$ cat config.mk
export PLATFORM = ihp-sg13g2
export DESIGN_NAME = load_data_reader
export DESIGN_NICKNAME = d
export VERILOG_FILES = /design/src/rtl/load_pkg.sv /design/src/rtl/load_extend.sv /design/src/rtl/load_data_reader.sv
export SDC_FILE = /design/constraint.sdc
export NUM_CORES = 1
export LEC_CHECK = 0
export ABC_CLOCK_PERIOD_IN_PS = 1500
export BUFFER_PORTS_ARGS = -buffer_cell sg13g2_buf_2
export CORE_MARGIN = 20
export CORE_UTILIZATION = 45
export DETAILED_ROUTE_END_ITERATION = 16
export GPL_ROUTABILITY_DRIVEN = 0
export PLACE_DENSITY = 0.74
export SYNTH_ARGS = -nofsm -noshare
export SYNTH_HDL_FRONTEND = slang
export SYNTH_SLANG_ARGS = --single-unit
$ cat constraint.sdc
create_clock -name clk -period 1.5 [get_ports clk]
set_input_delay 0.15 -clock clk [delete_from_list [all_inputs] [get_ports clk]]
set_output_delay 0.15 -clock clk [all_outputs]
set_load 0.05 [all_outputs]
$ cat src/rtl/load_pkg.sv
// Shared encodings for the load data reader: load type codes, FSM states, data width.
package load_pkg;

  localparam int DATA_W = 32;

  localparam logic [2:0] LD_LB  = 3'b000;
  localparam logic [2:0] LD_LH  = 3'b001;
  localparam logic [2:0] LD_LW  = 3'b010;
  localparam logic [2:0] LD_LBU = 3'b100;
  localparam logic [2:0] LD_LHU = 3'b101;

  typedef enum logic [1:0] {S_IDLE, S_ISSUE, S_WAIT, S_RESP} state_e;

  // Undefined codes behave as lw, so they also require word alignment.
  function automatic logic ld_misaligned(logic [2:0] ld_type, logic [1:0] a);
    case (ld_type)
      LD_LB, LD_LBU: return 1'b0;
      LD_LH, LD_LHU: return a[0];
      default:       return a != 2'b00;
    endcase
  endfunction

endpackage

$ cat src/rtl/load_extend.sv
// Lane select and sign/zero extension of a read word for lb/lbu/lh/lhu/lw.
module load_extend
  import load_pkg::*;
(
  input  logic [DATA_W-1:0] word,
  input  logic [2:0]        ld_type,
  input  logic [1:0]        addr_lo,
  output logic [DATA_W-1:0] data
);

  logic [7:0]  byte_sel;
  logic [15:0] half_sel;

  always_comb begin
    byte_sel = word[{addr_lo, 3'b000} +: 8];
    half_sel = addr_lo[1] ? word[31:16] : word[15:0];
    case (ld_type)
      LD_LB:   data = {{24{byte_sel[7]}}, byte_sel};
      LD_LBU:  data = {24'h0, byte_sel};
      LD_LH:   data = {{16{half_sel[15]}}, half_sel};
      LD_LHU:  data = {16'h0, half_sel};
      default: data = word;
    endcase
  end

endmodule

$ cat src/rtl/load_data_reader.sv
// Load path to data memory: word-aligned read, bounded wait, lane extension, valid/ready result.
// Optional misaligned-address trap enabled by defining LOAD_ALIGN_CHECK_EN.
module load_data_reader
  import load_pkg::*;
#(
  parameter int unsigned TIMEOUT_CYC = 255
) (
  input  logic              clk,
  input  logic              rst_n,
  input  logic              req_valid,
  output logic              req_ready,
  input  logic [DATA_W-1:0] req_addr,
  input  logic [2:0]        req_type,
  input  logic [4:0]        req_rd,
  output logic              mem_rd_en,
  output logic [DATA_W-1:0] mem_addr,
  input  logic [DATA_W-1:0] mem_rdata,
  input  logic              mem_rvalid,
  output logic              rsp_valid,
  input  logic              rsp_ready,
  output logic [DATA_W-1:0] rsp_data,
  output logic [4:0]        rsp_rd,
  output logic              rsp_err,
  output logic              stall
);

  localparam logic [7:0] TimeoutLast = 8'(TIMEOUT_CYC - 1);

  state_e            state_q, state_d;
  logic [29:0]       waddr_q, waddr_d;
  logic [1:0]        alo_q, alo_d;
  logic [2:0]        type_q, type_d;
  logic [4:0]        rd_q, rd_d;
  logic [7:0]        cnt_q, cnt_d;
  logic [DATA_W-1:0] data_q, data_d;
  logic              err_q, err_d;
  logic [DATA_W-1:0] ext_data;

  load_extend u_extend (
    .word    (mem_rdata),
    .ld_type (type_q),
    .addr_lo (alo_q),
    .data    (ext_data)
  );

  always_ff @(posedge clk or negedge rst_n) begin
    if (!rst_n) begin
      state_q <= S_IDLE;
      waddr_q <= '0;
      alo_q   <= '0;
      type_q  <= LD_LW;
      rd_q    <= '0;
      cnt_q   <= '0;
      data_q  <= '0;
      err_q   <= 1'b0;
    end else begin
      state_q <= state_d;
      waddr_q <= waddr_d;
      alo_q   <= alo_d;
      type_q  <= type_d;
      rd_q    <= rd_d;
      cnt_q   <= cnt_d;
      data_q  <= data_d;
      err_q   <= err_d;
    end
  end

  always_comb begin
    state_d = state_q;
    waddr_d = waddr_q;
    alo_d   = alo_q;
    type_d  = type_q;
    rd_d    = rd_q;
    cnt_d   = cnt_q;
    data_d  = data_q;
    err_d   = err_q;
    case (state_q)
      S_IDLE: begin
        if (req_valid) begin
          waddr_d = req_addr[31:2];
          alo_d   = req_addr[1:0];
          type_d  = req_type;
          rd_d    = req_rd;
`ifdef LOAD_ALIGN_CHECK_EN
          if (ld_misaligned(req_type, req_addr[1:0])) begin
            state_d = S_RESP;
            err_d   = 1'b1;
            data_d  = '0;
          end else begin
            state_d = S_ISSUE;
          end
`else
          state_d = S_ISSUE;
`endif
        end
      end
      S_ISSUE: begin
        cnt_d   = '0;
        state_d = S_WAIT;
      end
      S_WAIT: begin
        // Data arriving in the timeout cycle still counts as a good read.
        if (mem_rvalid) begin
          data_d  = ext_data;
          err_d   = 1'b0;
          state_d = S_RESP;
        end else if (cnt_q == TimeoutLast) begin
          data_d  = '0;
          err_d   = 1'b1;
          state_d = S_RESP;
        end else begin
          cnt_d = cnt_q + 8'd1;
        end
      end
      S_RESP: begin
        if (rsp_ready) state_d = S_IDLE;
      end
      default: state_d = S_IDLE;
    endcase
  end

  assign req_ready = (state_q == S_IDLE);
  assign mem_rd_en = (state_q == S_ISSUE);
  assign mem_addr  = {waddr_q, 2'b00};
  assign rsp_valid = (state_q == S_RESP);
  assign rsp_data  = data_q;
  assign rsp_rd    = rd_q;
  assign rsp_err   = err_q;
  assign stall     = (state_q != S_IDLE);

endmodule
==> results of run 1 <==
==> cell families (layout without fill, tap and decap cells) <==
| kind of cell | count (synthesis) | after routing | synth area share, % |
|---|---|---|---|
| simple gates | 119 | 119 | 15.1 |
| mux | 43 | 43 | 11.1 |
| compound gates | 66 | 66 | 10.2 |
| buf+inv | 31 | 267 | 4.63 |
| flops | 83 | 83 | 57.9 |
| other cells | 1 | 2 | 0.103 |
| xor+xnor | 5 | 5 | 1.03 |
==> final cells by class <==
cell class	instances	area [um2]
Clock buffer	17	392
Clock inverter	13	70.8
Fill cell	759	5550
Inverter	8	43.5
Multi-Input combinational cell	233	2620
Sequential cell	83	4070
Tie cell	2	14.5
Timing Repair Buffer	229	2270
==> cells in the final DEF (no fill, tap or decap) <==
cell type	n
a21o_1	12
a21oi_1	10
a221oi_1	11
a22oi_1	6
and2_1	6
and3_1	1
and4_1	2
buf_1	40
buf_2	152
buf_4	1
buf_8	16
dfrbpq_1	83
dlygate4sd3_1	37
inv_1	21
mux2_1	43
nand2_1	40
nand2_2	12
nand2b_1	2
nand3_1	27
nand3b_1	3
nand4_1	1
nor2_1	7
nor2_2	2
nor2b_1	11
nor2b_2	2
nor3_1	1
nor4_1	2
o21ai_1	27
tielo	2
xnor2_1	3
xor2_1	2
==> per-layer routing <==
| layer | part of all wire [%] | global-route usage [%] | vias to the layer above | wire length [um] |
|---|---|---|---|---|
| Metal1 | - | - | 1749 | - |
| Metal2 | 52 | 19.5 | 1651 | 9150 |
| Metal3 | 45 | 13.9 | 85 | 7990 |
| Metal4 | 2.8 | 0 | 0 | 498 |
| Metal5 | 0 | 0 | - | 0 |
==> critical path, stage by stage, from the launching register on <==
cell and delay (ns):
dfrbpq_1 0.21, and4_1 0.10, and4_1 0.11, o21ai_1 0.37
buf_1 0.27, nand2_1 0.09, o21ai_1 0.06
==> where the power goes <==
group | internal [mW] | switching [mW] | total, mW
combinational | 1.38 | 2.68 | 4.05
clock | 0.829 | 0.592 | 1.42
sequential | 4.39 | 0.418 | 4.81
==> path summary, 6_finish.rpt <==
path / start / to / slack (ns)
min in group asynchronous: rst_n / waddr_q[17]$_DFFE_PN0P_ / 0.03
worst min register to register: rsp_data[5]$_DFFE_PN0P_ / rsp_data[5]$_DFFE_PN0P_ / 0.28
worst max register to register: cnt_q[1]$_DFFE_PN0P_ / rsp_data[11]$_DFFE_PN0P_ / 0.16
max in group asynchronous: rst_n / rsp_data[16]$_DFFE_PN0P_ / 0.93
worst min-delay path: req_addr[18] / waddr_q[16]$_DFFE_PN0P_ / 0.02
worst max-delay path: cnt_q[1]$_DFFE_PN0P_ / rsp_data[11]$_DFFE_PN0P_ / 0.16
==> per-stage QoR <==
| step | hold WS [ns] | instance area, um2 | cells |
|---|---|---|---|
| CTS | 0.000132 | 9140 | 564 |
| global route | 0.00186 | 9480 | 585 |
| finish | 0.0213 | 9480 | 585 |
| global placement | 0.273 | 8420 | 518 |
| detailed placement | 0.277 | 8420 | 518 |
| floorplan | 0.225 | 7030 | 349 |
==> state kept, by name, indices dropped and copies added (netlist names) <==
name and count:
alo_q 2, cnt_q 8, rsp_data 32, rsp_err 1, rsp_rd 5, state_q 2
type_q 3, waddr_q 30
==> timing repair <==
item,4_1_cts,5_1_grt
gates resized for setup,0,0
endpoints found under the hold margin,16,21
hold buffers,16,21
==> results.md, run 1 <==
* CTS Root Buffer Type: buf_4
* DRC errors left at 0
* Pins over their fanout limit at 1
* Main synth FF type: dfrbpq_1
* Largest net degree at the start of global routing at 17
* WL per Instance at about 30 um
* Kind of critical path: reg2reg
* Worst endpoint required time at about 1.7 ns
* Via Count at 3485
* Chip width at around 160 um
* CTS tree: built
* Final Power at approximately 10 mW
* Well Taps at 0
* Top-count cell post-synth: dfrbpq_1
* Max Root-Sink Buffers at 2
* CP Capture Type: flop
* # clock sinks at 83
* Share of layout cells above drive strength 1 at 31.6%
* Diodes inserted at 0
* Yosys reg bits at 83
* Antenna violations before repair at 0
* Post-layout min period at 1.34 ns
* DRT Pass-1 Iters at 4
* Overall Global Routing Usage at 8.19%
* Fmax at ~0.75 GHz
* Initial drt markers at between 200 and 250
* Top cells by count, synth: dfrbpq_1 (83), mux2_1 (43), nand2_1 (40)
* Peak supply drop at 0.0128 V
* Worst-margin pin slew at ~0.45 ns
* Static leakage at about 420 nW
* Seq/Total Area, Yosys at between 50% and 60%
* DPL Wire Length at between 10000 and 15000 um
* DR vias/cell at 5.96
* Worst Setup Start Kind: flop
* Area leader, netlist: dfrbpq_1
* Worst hold path stage count at 2
* Post-CTS Setup Bufs at 0
* Core box area at approximately 15000 um2
* RSZ-0062 raised after global routing: no
* Num CTS Buffers at 17
* Post-layout util at a little over three fifths
* Grt ovf at 0
* Die area at roughly 27000 um2
* Final setup margin at 0.164 ns
* WP data arrival at around 1.5 ns
* Top-level port count at 151
* Avg Synthesized Cell Area at ~20 um2
* Crit Path Max Fanout at 8
* Synth Warn # at 1
* Layout Nets at around 650
* Clock slew at reported path FFs at ~0.03 ns
* Final ANT Viol Nets at 0
* Synth-to-Final Area Change at 35.1%
* Status: finished with violations
* Final setup viols at 0
* Mapped Cells at roughly 350
* HP Class: in2reg
* Post-route clock period utilization at between 80% and 90%
* Vias in the first global route at approximately 3.6k
* Max-cap violations at 0
* Final wirelength at 17600 um
* Row cnt at 32
* Top cells by area, synth: dfrbpq_1 (58%), mux2_1 (11%), nand2_1 (4.1%)
* Post-route clock skew at around 0.0042 ns
* Port buffer count at between 100 and 150
* Hold Fails Final Rpt at 0
* Insertion delay to the later sink of the worst-skew pair at between 0.3 and 0.4 ns
* TNS Setup at 0 ns
* Total power per unit cell area at between 1000 and 1500 nW/um2
* Top cell type's share of synthesized area at between 50% and 60%
* Slew headroom at 82.1%
* R2r worst-path depth at 6
* Failing checks: fanout limit
* H-tree levels at 4
* Yosys cell types at 30
* Cell Area, Synth at between 7000 and 8000 um2
* Pre-CTS setup slack at 0.178 ns
* Global-route wire length before repair at approximately 25000 um
* Slew Limit Fails at 0
* Die Span Y at ~160 um
* Initial Utilization at a little under half
No activity file was read; power rests on OpenSTA's default activity.
==> run 2: changes to the inputs <==
--- a/config.mk
+++ b/config.mk
@@ -7,11 +7,14 @@
 export LEC_CHECK = 0
 export ABC_CLOCK_PERIOD_IN_PS = 1500
 export BUFFER_PORTS_ARGS = -buffer_cell sg13g2_buf_2
+export CAP_MARGIN = 20
 export CORE_MARGIN = 20
 export CORE_UTILIZATION = 45
 export DETAILED_ROUTE_END_ITERATION = 16
 export GPL_ROUTABILITY_DRIVEN = 0
 export PLACE_DENSITY = 0.74
+export REMOVE_ABC_BUFFERS = 1
+export SETUP_SLACK_MARGIN = 0.1
 export SYNTH_ARGS = -nofsm -noshare
 export SYNTH_HDL_FRONTEND = slang
 export SYNTH_SLANG_ARGS = --single-unit
==> results.md, run 2 (synthesis gave the netlist of run 1 again) <==
* Status: finished with violations
* Failing checks: fanout limit
* Row cnt at 32 (unchanged)
* Final ANT Viol Nets at 0 (unchanged)
* WL per Instance at 29.8 um (-1.2%)
* Worst-margin pin slew at 0.274 ns (-0.175 ns)
* Seq pwr share at 46.6% (-0.2 points)
* CTS Root Buffer Type: buf_4
* Register area at 4070 um2 (unchanged)
* # clock sinks at 83 (unchanged)
* Antenna violations before repair at 0 (unchanged)
* Combinational Power Share at 39.7% (+0.3 points)
* Grt ovf at 0 (unchanged)
* Chip width at 165 um (unchanged)
* Sw frac at 35.7% (-0.19 points)
* Cell area after layout at 9410 um2 (-0.78%)
* Static leakage at 429 nW (+2.6%)
* DPL Wire Length at 13300 um (+1.6%)
* Die area at 27200 um2 (unchanged)
* Synth-to-Final Area Change at 34.0%
* Post-route clock skew at 0.00264 ns (-0.00153 ns)
* RSZ-0062 raised after global routing: no
* Largest net degree at the start of global routing at 17 (unchanged)
* H-tree levels at 4 (unchanged)
* Final Power at 10.3 mW (about the same)
* HP Class: in2reg
* Max reg flops at 32 (unchanged)
* Clock slew at reported path FFs at 0.03 ns (about the same)
* WP data arrival at 1.13 ns (-0.40 ns)
* Pins over their fanout limit at 1 (unchanged)
* Hold_buf cts at 19 (+3)
* DRC errors left at 0 (unchanged)
* Post-layout min period at 1.28 ns (-0.0598 ns)
* Diodes inserted at 0 (unchanged)
* Cell-internal power at 6.61 mW (+0.27%)
* CP Capture Type: primary output
* Commonest non-fill, non-tap cell in the layout: buf_2
* Crit Path Max Fanout at 8 (unchanged)
* Worst endpoint required time at 1.35 ns (-0.34 ns)
* Placed cell count at 518 (unchanged)
* Final wirelength at 17300 um (-2.2%)
* Max Root-Sink Buffers at 2 (unchanged)
* PostCTS Resize Cnt at 0 (unchanged)
* Slew headroom at 89.1% (+7.0 points)
* Top-level port count at 151 (unchanged)
* Well Taps at 0 (unchanged)
* Slew Limit Fails at 0 (unchanged)
* Post-layout util at 62.6% (-0.49 points)
* Fmax at 0.783 GHz (+4.7%)
* TNS Setup at 0 ns (unchanged)
* Initial drt markers at 189 (-8.3%)
* Most frequent cells in the layout: buf_2 (152), dfrbpq_1 (83), mux2_1 (43), nand2_1 (40), buf_1 (38)
* Post-DP Area at 8440 um2 (+0.28%)
* Max-cap violations at 0 (unchanged)
* Post-route clock period utilization at 85.1% (-4.0 points)
* Via Count at 3339 (-4.2%)
* Final setup viols at 0 (unchanged)
* # fillers at 729 (-4.0%)
* Reg2Reg Setup Slack at 0.25 ns (+0.09 ns)
* Sw power at 3.66 mW (-0.57%)
* DR vias/cell at 5.77 (-3.2%)
* Core box area at 15000 um2 (unchanged)
* Vias in the first global route at 3521 (-0.90%)
* Peak supply drop at 0.0176 V (+37%)
* DRT Pass-1 Iters at 4 (unchanged)
* Layout Nets at 645 (-0.92%)
* Die Span Y at 165 um (unchanged)
* Overall Global Routing Usage at 8.20% (+0.011 points)
* CTS tree: built
* Non-filler cells, final at 579 (-1.0%)
* Global-route wire length before repair at 24600 um (-0.61%)
* Clock Power Share at 13.7% (about the same)
* Share of layout cells above drive strength 1 at 32.3% (+0.67 points)
* Insertion delay to the later sink of the worst-skew pair at 0.33 ns (about the same)
* Total power per unit cell area at 1090 nW/um2 (+0.76%)
* Port buffer count at 148 (unchanged)
* Kind of critical path: reg2out
* Initial Utilization at 46.7% (unchanged)
* Hold Fails Final Rpt at 0 (unchanged)
* Post-CTS Setup Bufs at 0 (unchanged)
* Worst Setup Start Kind: flop
* Num CTS Buffers at 17 (unchanged)
* Multi-input gate area at 2620 um2 (unchanged)
==> run 2: cell count changes in the layout (fill, tap and decap cells not counted), sizes merged <==
cell and change:
dlygate4sd3 -6
==> run 2: critical path, stage by stage, from the launching register on <==
cell      delay, ns
dfrbpq_1       0.22
buf_1          0.15
nor2b_2        0.23
buf_2          0.20
==> run 2: layer usage <==
metal / share of wire [%] / global-route usage [%] / wire [um] / vias to the layer above
Metal4: 2.2 / 0.0508 / 372 / 0
Metal2: 50 / 19.3 / 8670 / 1546
Metal5: 0 / 0 / 0 / -
Metal3: 48 / 14.0 / 8210 / 61
Metal1: - / - / - / 1732
==> run 2: final timing paths <==
path | from | endpoint | cells after the start
min in group asynchronous | rst_n | waddr_q[29]$_DFFE_PN0P_ | 1
hold reg to reg | rsp_data[9]$_DFFE_PN0P_ | rsp_data[9]$_DFFE_PN0P_ | 2
setup / recovery | state_q[0]$_DFFE_PN0P_ | mem_rd_en | 3
max in group asynchronous | rst_n | waddr_q[18]$_DFFE_PN0P_ | 3
hold / removal | req_addr[29] | waddr_q[27]$_DFFE_PN0P_ | 2
setup reg to reg | alo_q[1]$_DFFE_PN0P_ | rsp_data[8]$_DFFE_PN0P_ | 6
==> run 2: cell type report <==
cell class	count	area share [%]
tie cells	2	0.154
clock buffers	17	4.17
flip-flops and latches	83	43.2
repair buffers	223	23.4
clock inverters	13	0.752
inverters	8	0.463
multi-input cells	233	27.9
==> run 2: power groups by stage <==
stage	sequential [mW]	combinational (mW)	clock, mW
after floorplan	6.20	1.26	0
after detailed placement	4.80	4.04	0
after global routing	4.87	4.32	1.53
after global placement	4.80	3.96	0
final	4.79	4.08	1.41
after CTS	4.79	4.06	1.43
==> run 2: per-stage QoR <==
| stage | setup slack [ns] | hold WS (ns) |
|---|---|---|
| 6_report | 0.223 | 0.0145 |
| 5_1_grt | 0.118 | -0.00888 |
| 4_1_cts | 0.198 | 0.000150 |
| 3_5_place_dp | 0.279 | 0.279 |
| 3_3_place_gp | 0.334 | 0.276 |
| 2_1_floorplan | -0.0411 | 0.225 |
==> run 3: changes to the inputs <==
--- a/config.mk
+++ b/config.mk
@@ -5,6 +5,7 @@
 export SDC_FILE = /design/constraint.sdc
 export NUM_CORES = 1
 export LEC_CHECK = 0
+export ABC_AREA = 1
 export ABC_CLOCK_PERIOD_IN_PS = 1500
 export BUFFER_PORTS_ARGS = -buffer_cell sg13g2_buf_2
 export CAP_MARGIN = 20
@@ -12,7 +13,7 @@
 export CORE_UTILIZATION = 45
 export DETAILED_ROUTE_END_ITERATION = 16
 export GPL_ROUTABILITY_DRIVEN = 0
-export PLACE_DENSITY = 0.74
+export PLACE_DENSITY = 0.73
 export REMOVE_ABC_BUFFERS = 1
 export SETUP_SLACK_MARGIN = 0.1
 export SYNTH_ARGS = -nofsm -noshare
==> results.md, run 3 <==
* Slew Limit Fails at 0 (unchanged)
* RSZ-0062 raised after global routing: no
* Non-filler cells, final at 696 (+20%)
* Most frequent cells in the layout: buf_2 (152), nand2_1 (141), dfrbpq_1 (83), inv_1 (56)
* Top-count cell post-synth: nand2_1
* Metal4 wire length at 526 um (+41%)
* DRT Pass-1 Iters at 4 (unchanged)
* Die area at 28300 um2 (+4.1%)
* Grt ovf at 0 (unchanged)
* Placed cell count at 627 (+21%)
* CTS tree: built
* Busiest grt layer: Metal2
* Routed wl Metal3 at 6700 um (-18%)
* Global-route wire length before repair at 26200 um (+6.9%)
* Core box area at 15900 um2 (+5.9%)
* Hold Path End: waddr_q[22]$_DFFE_PN0P_
* Worst Setup Start Kind: flop
* Wl on Metal2 at 10200 um (+18%)
* Total power per unit cell area at 1020 nW/um2 (-6.6%)
* Area leader, netlist: dfrbpq_1
* Peak supply drop at 0.0120 V (-32%)
* Hold path start: req_addr[24]
* Worst endpoint required time at 1.71 ns (+0.36 ns)
* Max reg flops at 32 (unchanged)
* Share of layout cells above drive strength 1 at 26.4% (-5.9 points)
* Synth Warn # at 1 (unchanged)
* Top cells by area, synth: dfrbpq_1 (55%), nand2_1 (14%), mux2_1 (9.8%)
* Top cells by count, synth: nand2_1 (141), dfrbpq_1 (83), inv_1 (43)
* Die Span Y at 168 um (+2.0%)
* Largest net degree at the start of global routing at 17 (unchanged)
* Final ANT Viol Nets at 0 (unchanged)
* CP cell instances: nand2_2, nor3_1, nand2_1, nand2_1, nand2_2, buf_1, buf_1, nand2_1, nand2_1
* Post-layout util at 62.9% (+0.29 points)
* Top cell type's share of synthesized area at 54.9% (-3.0 points)
* Yosys reg bits at 83 (unchanged)
* Well Taps at 0 (unchanged)
* HP Class: in2reg
* Initial drt markers at 215 (+14%)
* Avg Synthesized Cell Area at 16.3 um2 (-19%)
* Max-cap violations at 0 (unchanged)
* Port buffer count at 148 (unchanged)
* GR Util Metal2 at 22.8% (+3.6 points)
* Pins over their fanout limit at 1 (unchanged)
* Num CTS Buffers at 17 (unchanged)
* Insertion delay to the later sink of the worst-skew pair at 0.33 ns (about the same)
* Most common cell on crit path: nand2_1
* Initial Utilization at 46.5% (-0.20 points)
* Post-DP Area at 8910 um2 (+5.6%)
* Diodes inserted at 0 (unchanged)
* Post-CTS Setup Bufs at 0 (unchanged)
* Pre-CTS setup slack at 0.348 ns (+0.0696 ns)
* Post-route clock skew at 0.00451 ns (+0.00187 ns)
* Final setup margin at 0.317 ns (+0.0934 ns)
* Commonest non-fill, non-tap cell in the layout: buf_2
* Layout Nets at 762 (+18%)
* FF-to-FF End: rsp_data[22]$_DFFE_PN0P_
* Cell area after layout at 10000 um2 (+6.4%)
* Seq/Total Area, Yosys at 54.9% (-3.0 points)
* Final Power at 10.2 mW (-0.66%)
* DPL Wire Length at 13700 um (+3.4%)
* Final wirelength at 17400 um (+0.93%)
* Post-layout min period at 1.18 ns (-0.0934 ns)
* Yosys cell types at 22 (-27%)
* Main synth FF type: dfrbpq_1
* Post-route clock period utilization at 78.9% (-6.2 points)
* Metal4 Use GR at 0.177% (+0.13 points)
* Crit Path Max Fanout at 8 (unchanged)
* H-tree levels at 4 (unchanged)
* Slew headroom at 89.8% (+0.70 points)
* Cell Area, Synth at 7400 um2 (+5.5%)
* Worst-margin pin slew at 0.256 ns (-0.0175 ns)
* Slowest-stage cell, CP: dfrbpq_1
* Clock slew at reported path FFs at 0.03 ns (about the same)
* Fmax at 0.845 GHz (+7.9%)
* Mapped Cells at 453 (+30%)
* TNS Setup at 0 ns (unchanged)
* Crit-path max cell delay at 0.22 ns (about the same)
* Synth-to-Final Area Change at 35.2%
* Via Count at 3804 (+14%)
* WL per Instance at 25.0 um (-16%)
* Reg2Reg Setup Slack at 0.32 ns (+0.07 ns)
* Overall Global Routing Usage at 8.24% (+0.039 points)
* CTS Root Buffer Type: buf_4
* WP data arrival at 1.39 ns (+0.26 ns)
* Max Root-Sink Buffers at 2 (unchanged)
* Static leakage at 444 nW (+3.6%)
* Worst hold path stage count at 2 (unchanged)
* Failing checks: fanout limit
* Hold_ws at 0.0308 ns (+0.0164 ns)
* Kind of critical path: reg2reg
* Final setup viols at 0 (unchanged)
* R2R Path Start: cnt_q[3]$_DFFE_PN0P_
* Vias in the first global route at 3887 (+10%)
* DR vias/cell at 5.47 (-5.2%)
* CP Capture Type: flop
* Routing usage on Metal3 at 11.4% (-2.6 points)
* Hold_buf cts at 23 (+4)
* # clock sinks at 83 (unchanged)
* PostCTS Resize Cnt at 0 (unchanged)
* Status: finished with violations
* Antenna violations before repair at 0 (unchanged)
* Chip width at 168 um (+2.0%)
* Row cnt at 33 (+3.1%)
* Top-level port count at 151 (unchanged)
* Hold Fails Final Rpt at 0 (unchanged)
* DRC errors left at 0 (unchanged)
* R2r worst-path depth at 9 (+3)
## run 3: critical path: cells and delay by family (launching register included)
family / cells / cell delay [ns]
buf+inv: 2 / 0.32
flops: 1 / 0.22
simple gates: 7 / 0.51
## run 3: layer usage
layer	share of wire, %	up-vias
Metal1	-	2009
Metal2	59	1707
Metal3	38	88
Metal5	0	-
Metal4	3.0	0
## run 3: cell type report
type                            instances  area, um2
Sequential cell                        83       4070
Fill cell                             815       5910
Clock buffer                           17        392
Clock inverter                         13       70.8
Tie cell                                2       14.5
Timing Repair Buffer                  233       2340
Inverter                               46        263
Multi-Input combinational cell        302       2860
## run 3: logic make-up after synthesis
family                    share of synthesized area (%)
AOI/OAI and AO/OA                                  5.80
xor gates and xnor gates                          0.196
buffers and inverters                              6.35
DFF                                                54.9
muxes                                              9.80
other                                            0.0980
and+or+nand+nor                                    22.8
## run 3: worst max-delay path by stage
| stage | start | to | slack (ns) | depth (start not counted) |
|---|---|---|---|---|
| after detailed placement | cnt_q[3]$_DFFE_PN0P_ | rsp_data[22]$_DFFE_PN0P_ | 0.35 | 9 |
| after floorplan | state_q[1]$_DFFE_PN0P_ | alo_q[0]$_DFFE_PN0P_ | -0.62 | 3 |
| final | cnt_q[3]$_DFFE_PN0P_ | rsp_data[22]$_DFFE_PN0P_ | 0.32 | 9 |
| after global routing | cnt_q[3]$_DFFE_PN0P_ | rsp_data[16]$_DFFE_PN0P_ | 0.20 | 9 |
| after CTS | cnt_q[3]$_DFFE_PN0P_ | rsp_data[22]$_DFFE_PN0P_ | 0.33 | 9 |
| after global placement | cnt_q[4]$_DFFE_PN0P_ | rsp_data[17]$_DFFE_PN0P_ | 0.40 | 9 |
## run 3: power breakdown
part	total [mW]	switching, mW	internal (mW)
clock	1.41	0.577	0.829
sequential	4.72	0.360	4.36
combinational	4.08	2.73	1.35
total	10.2	3.66	6.55
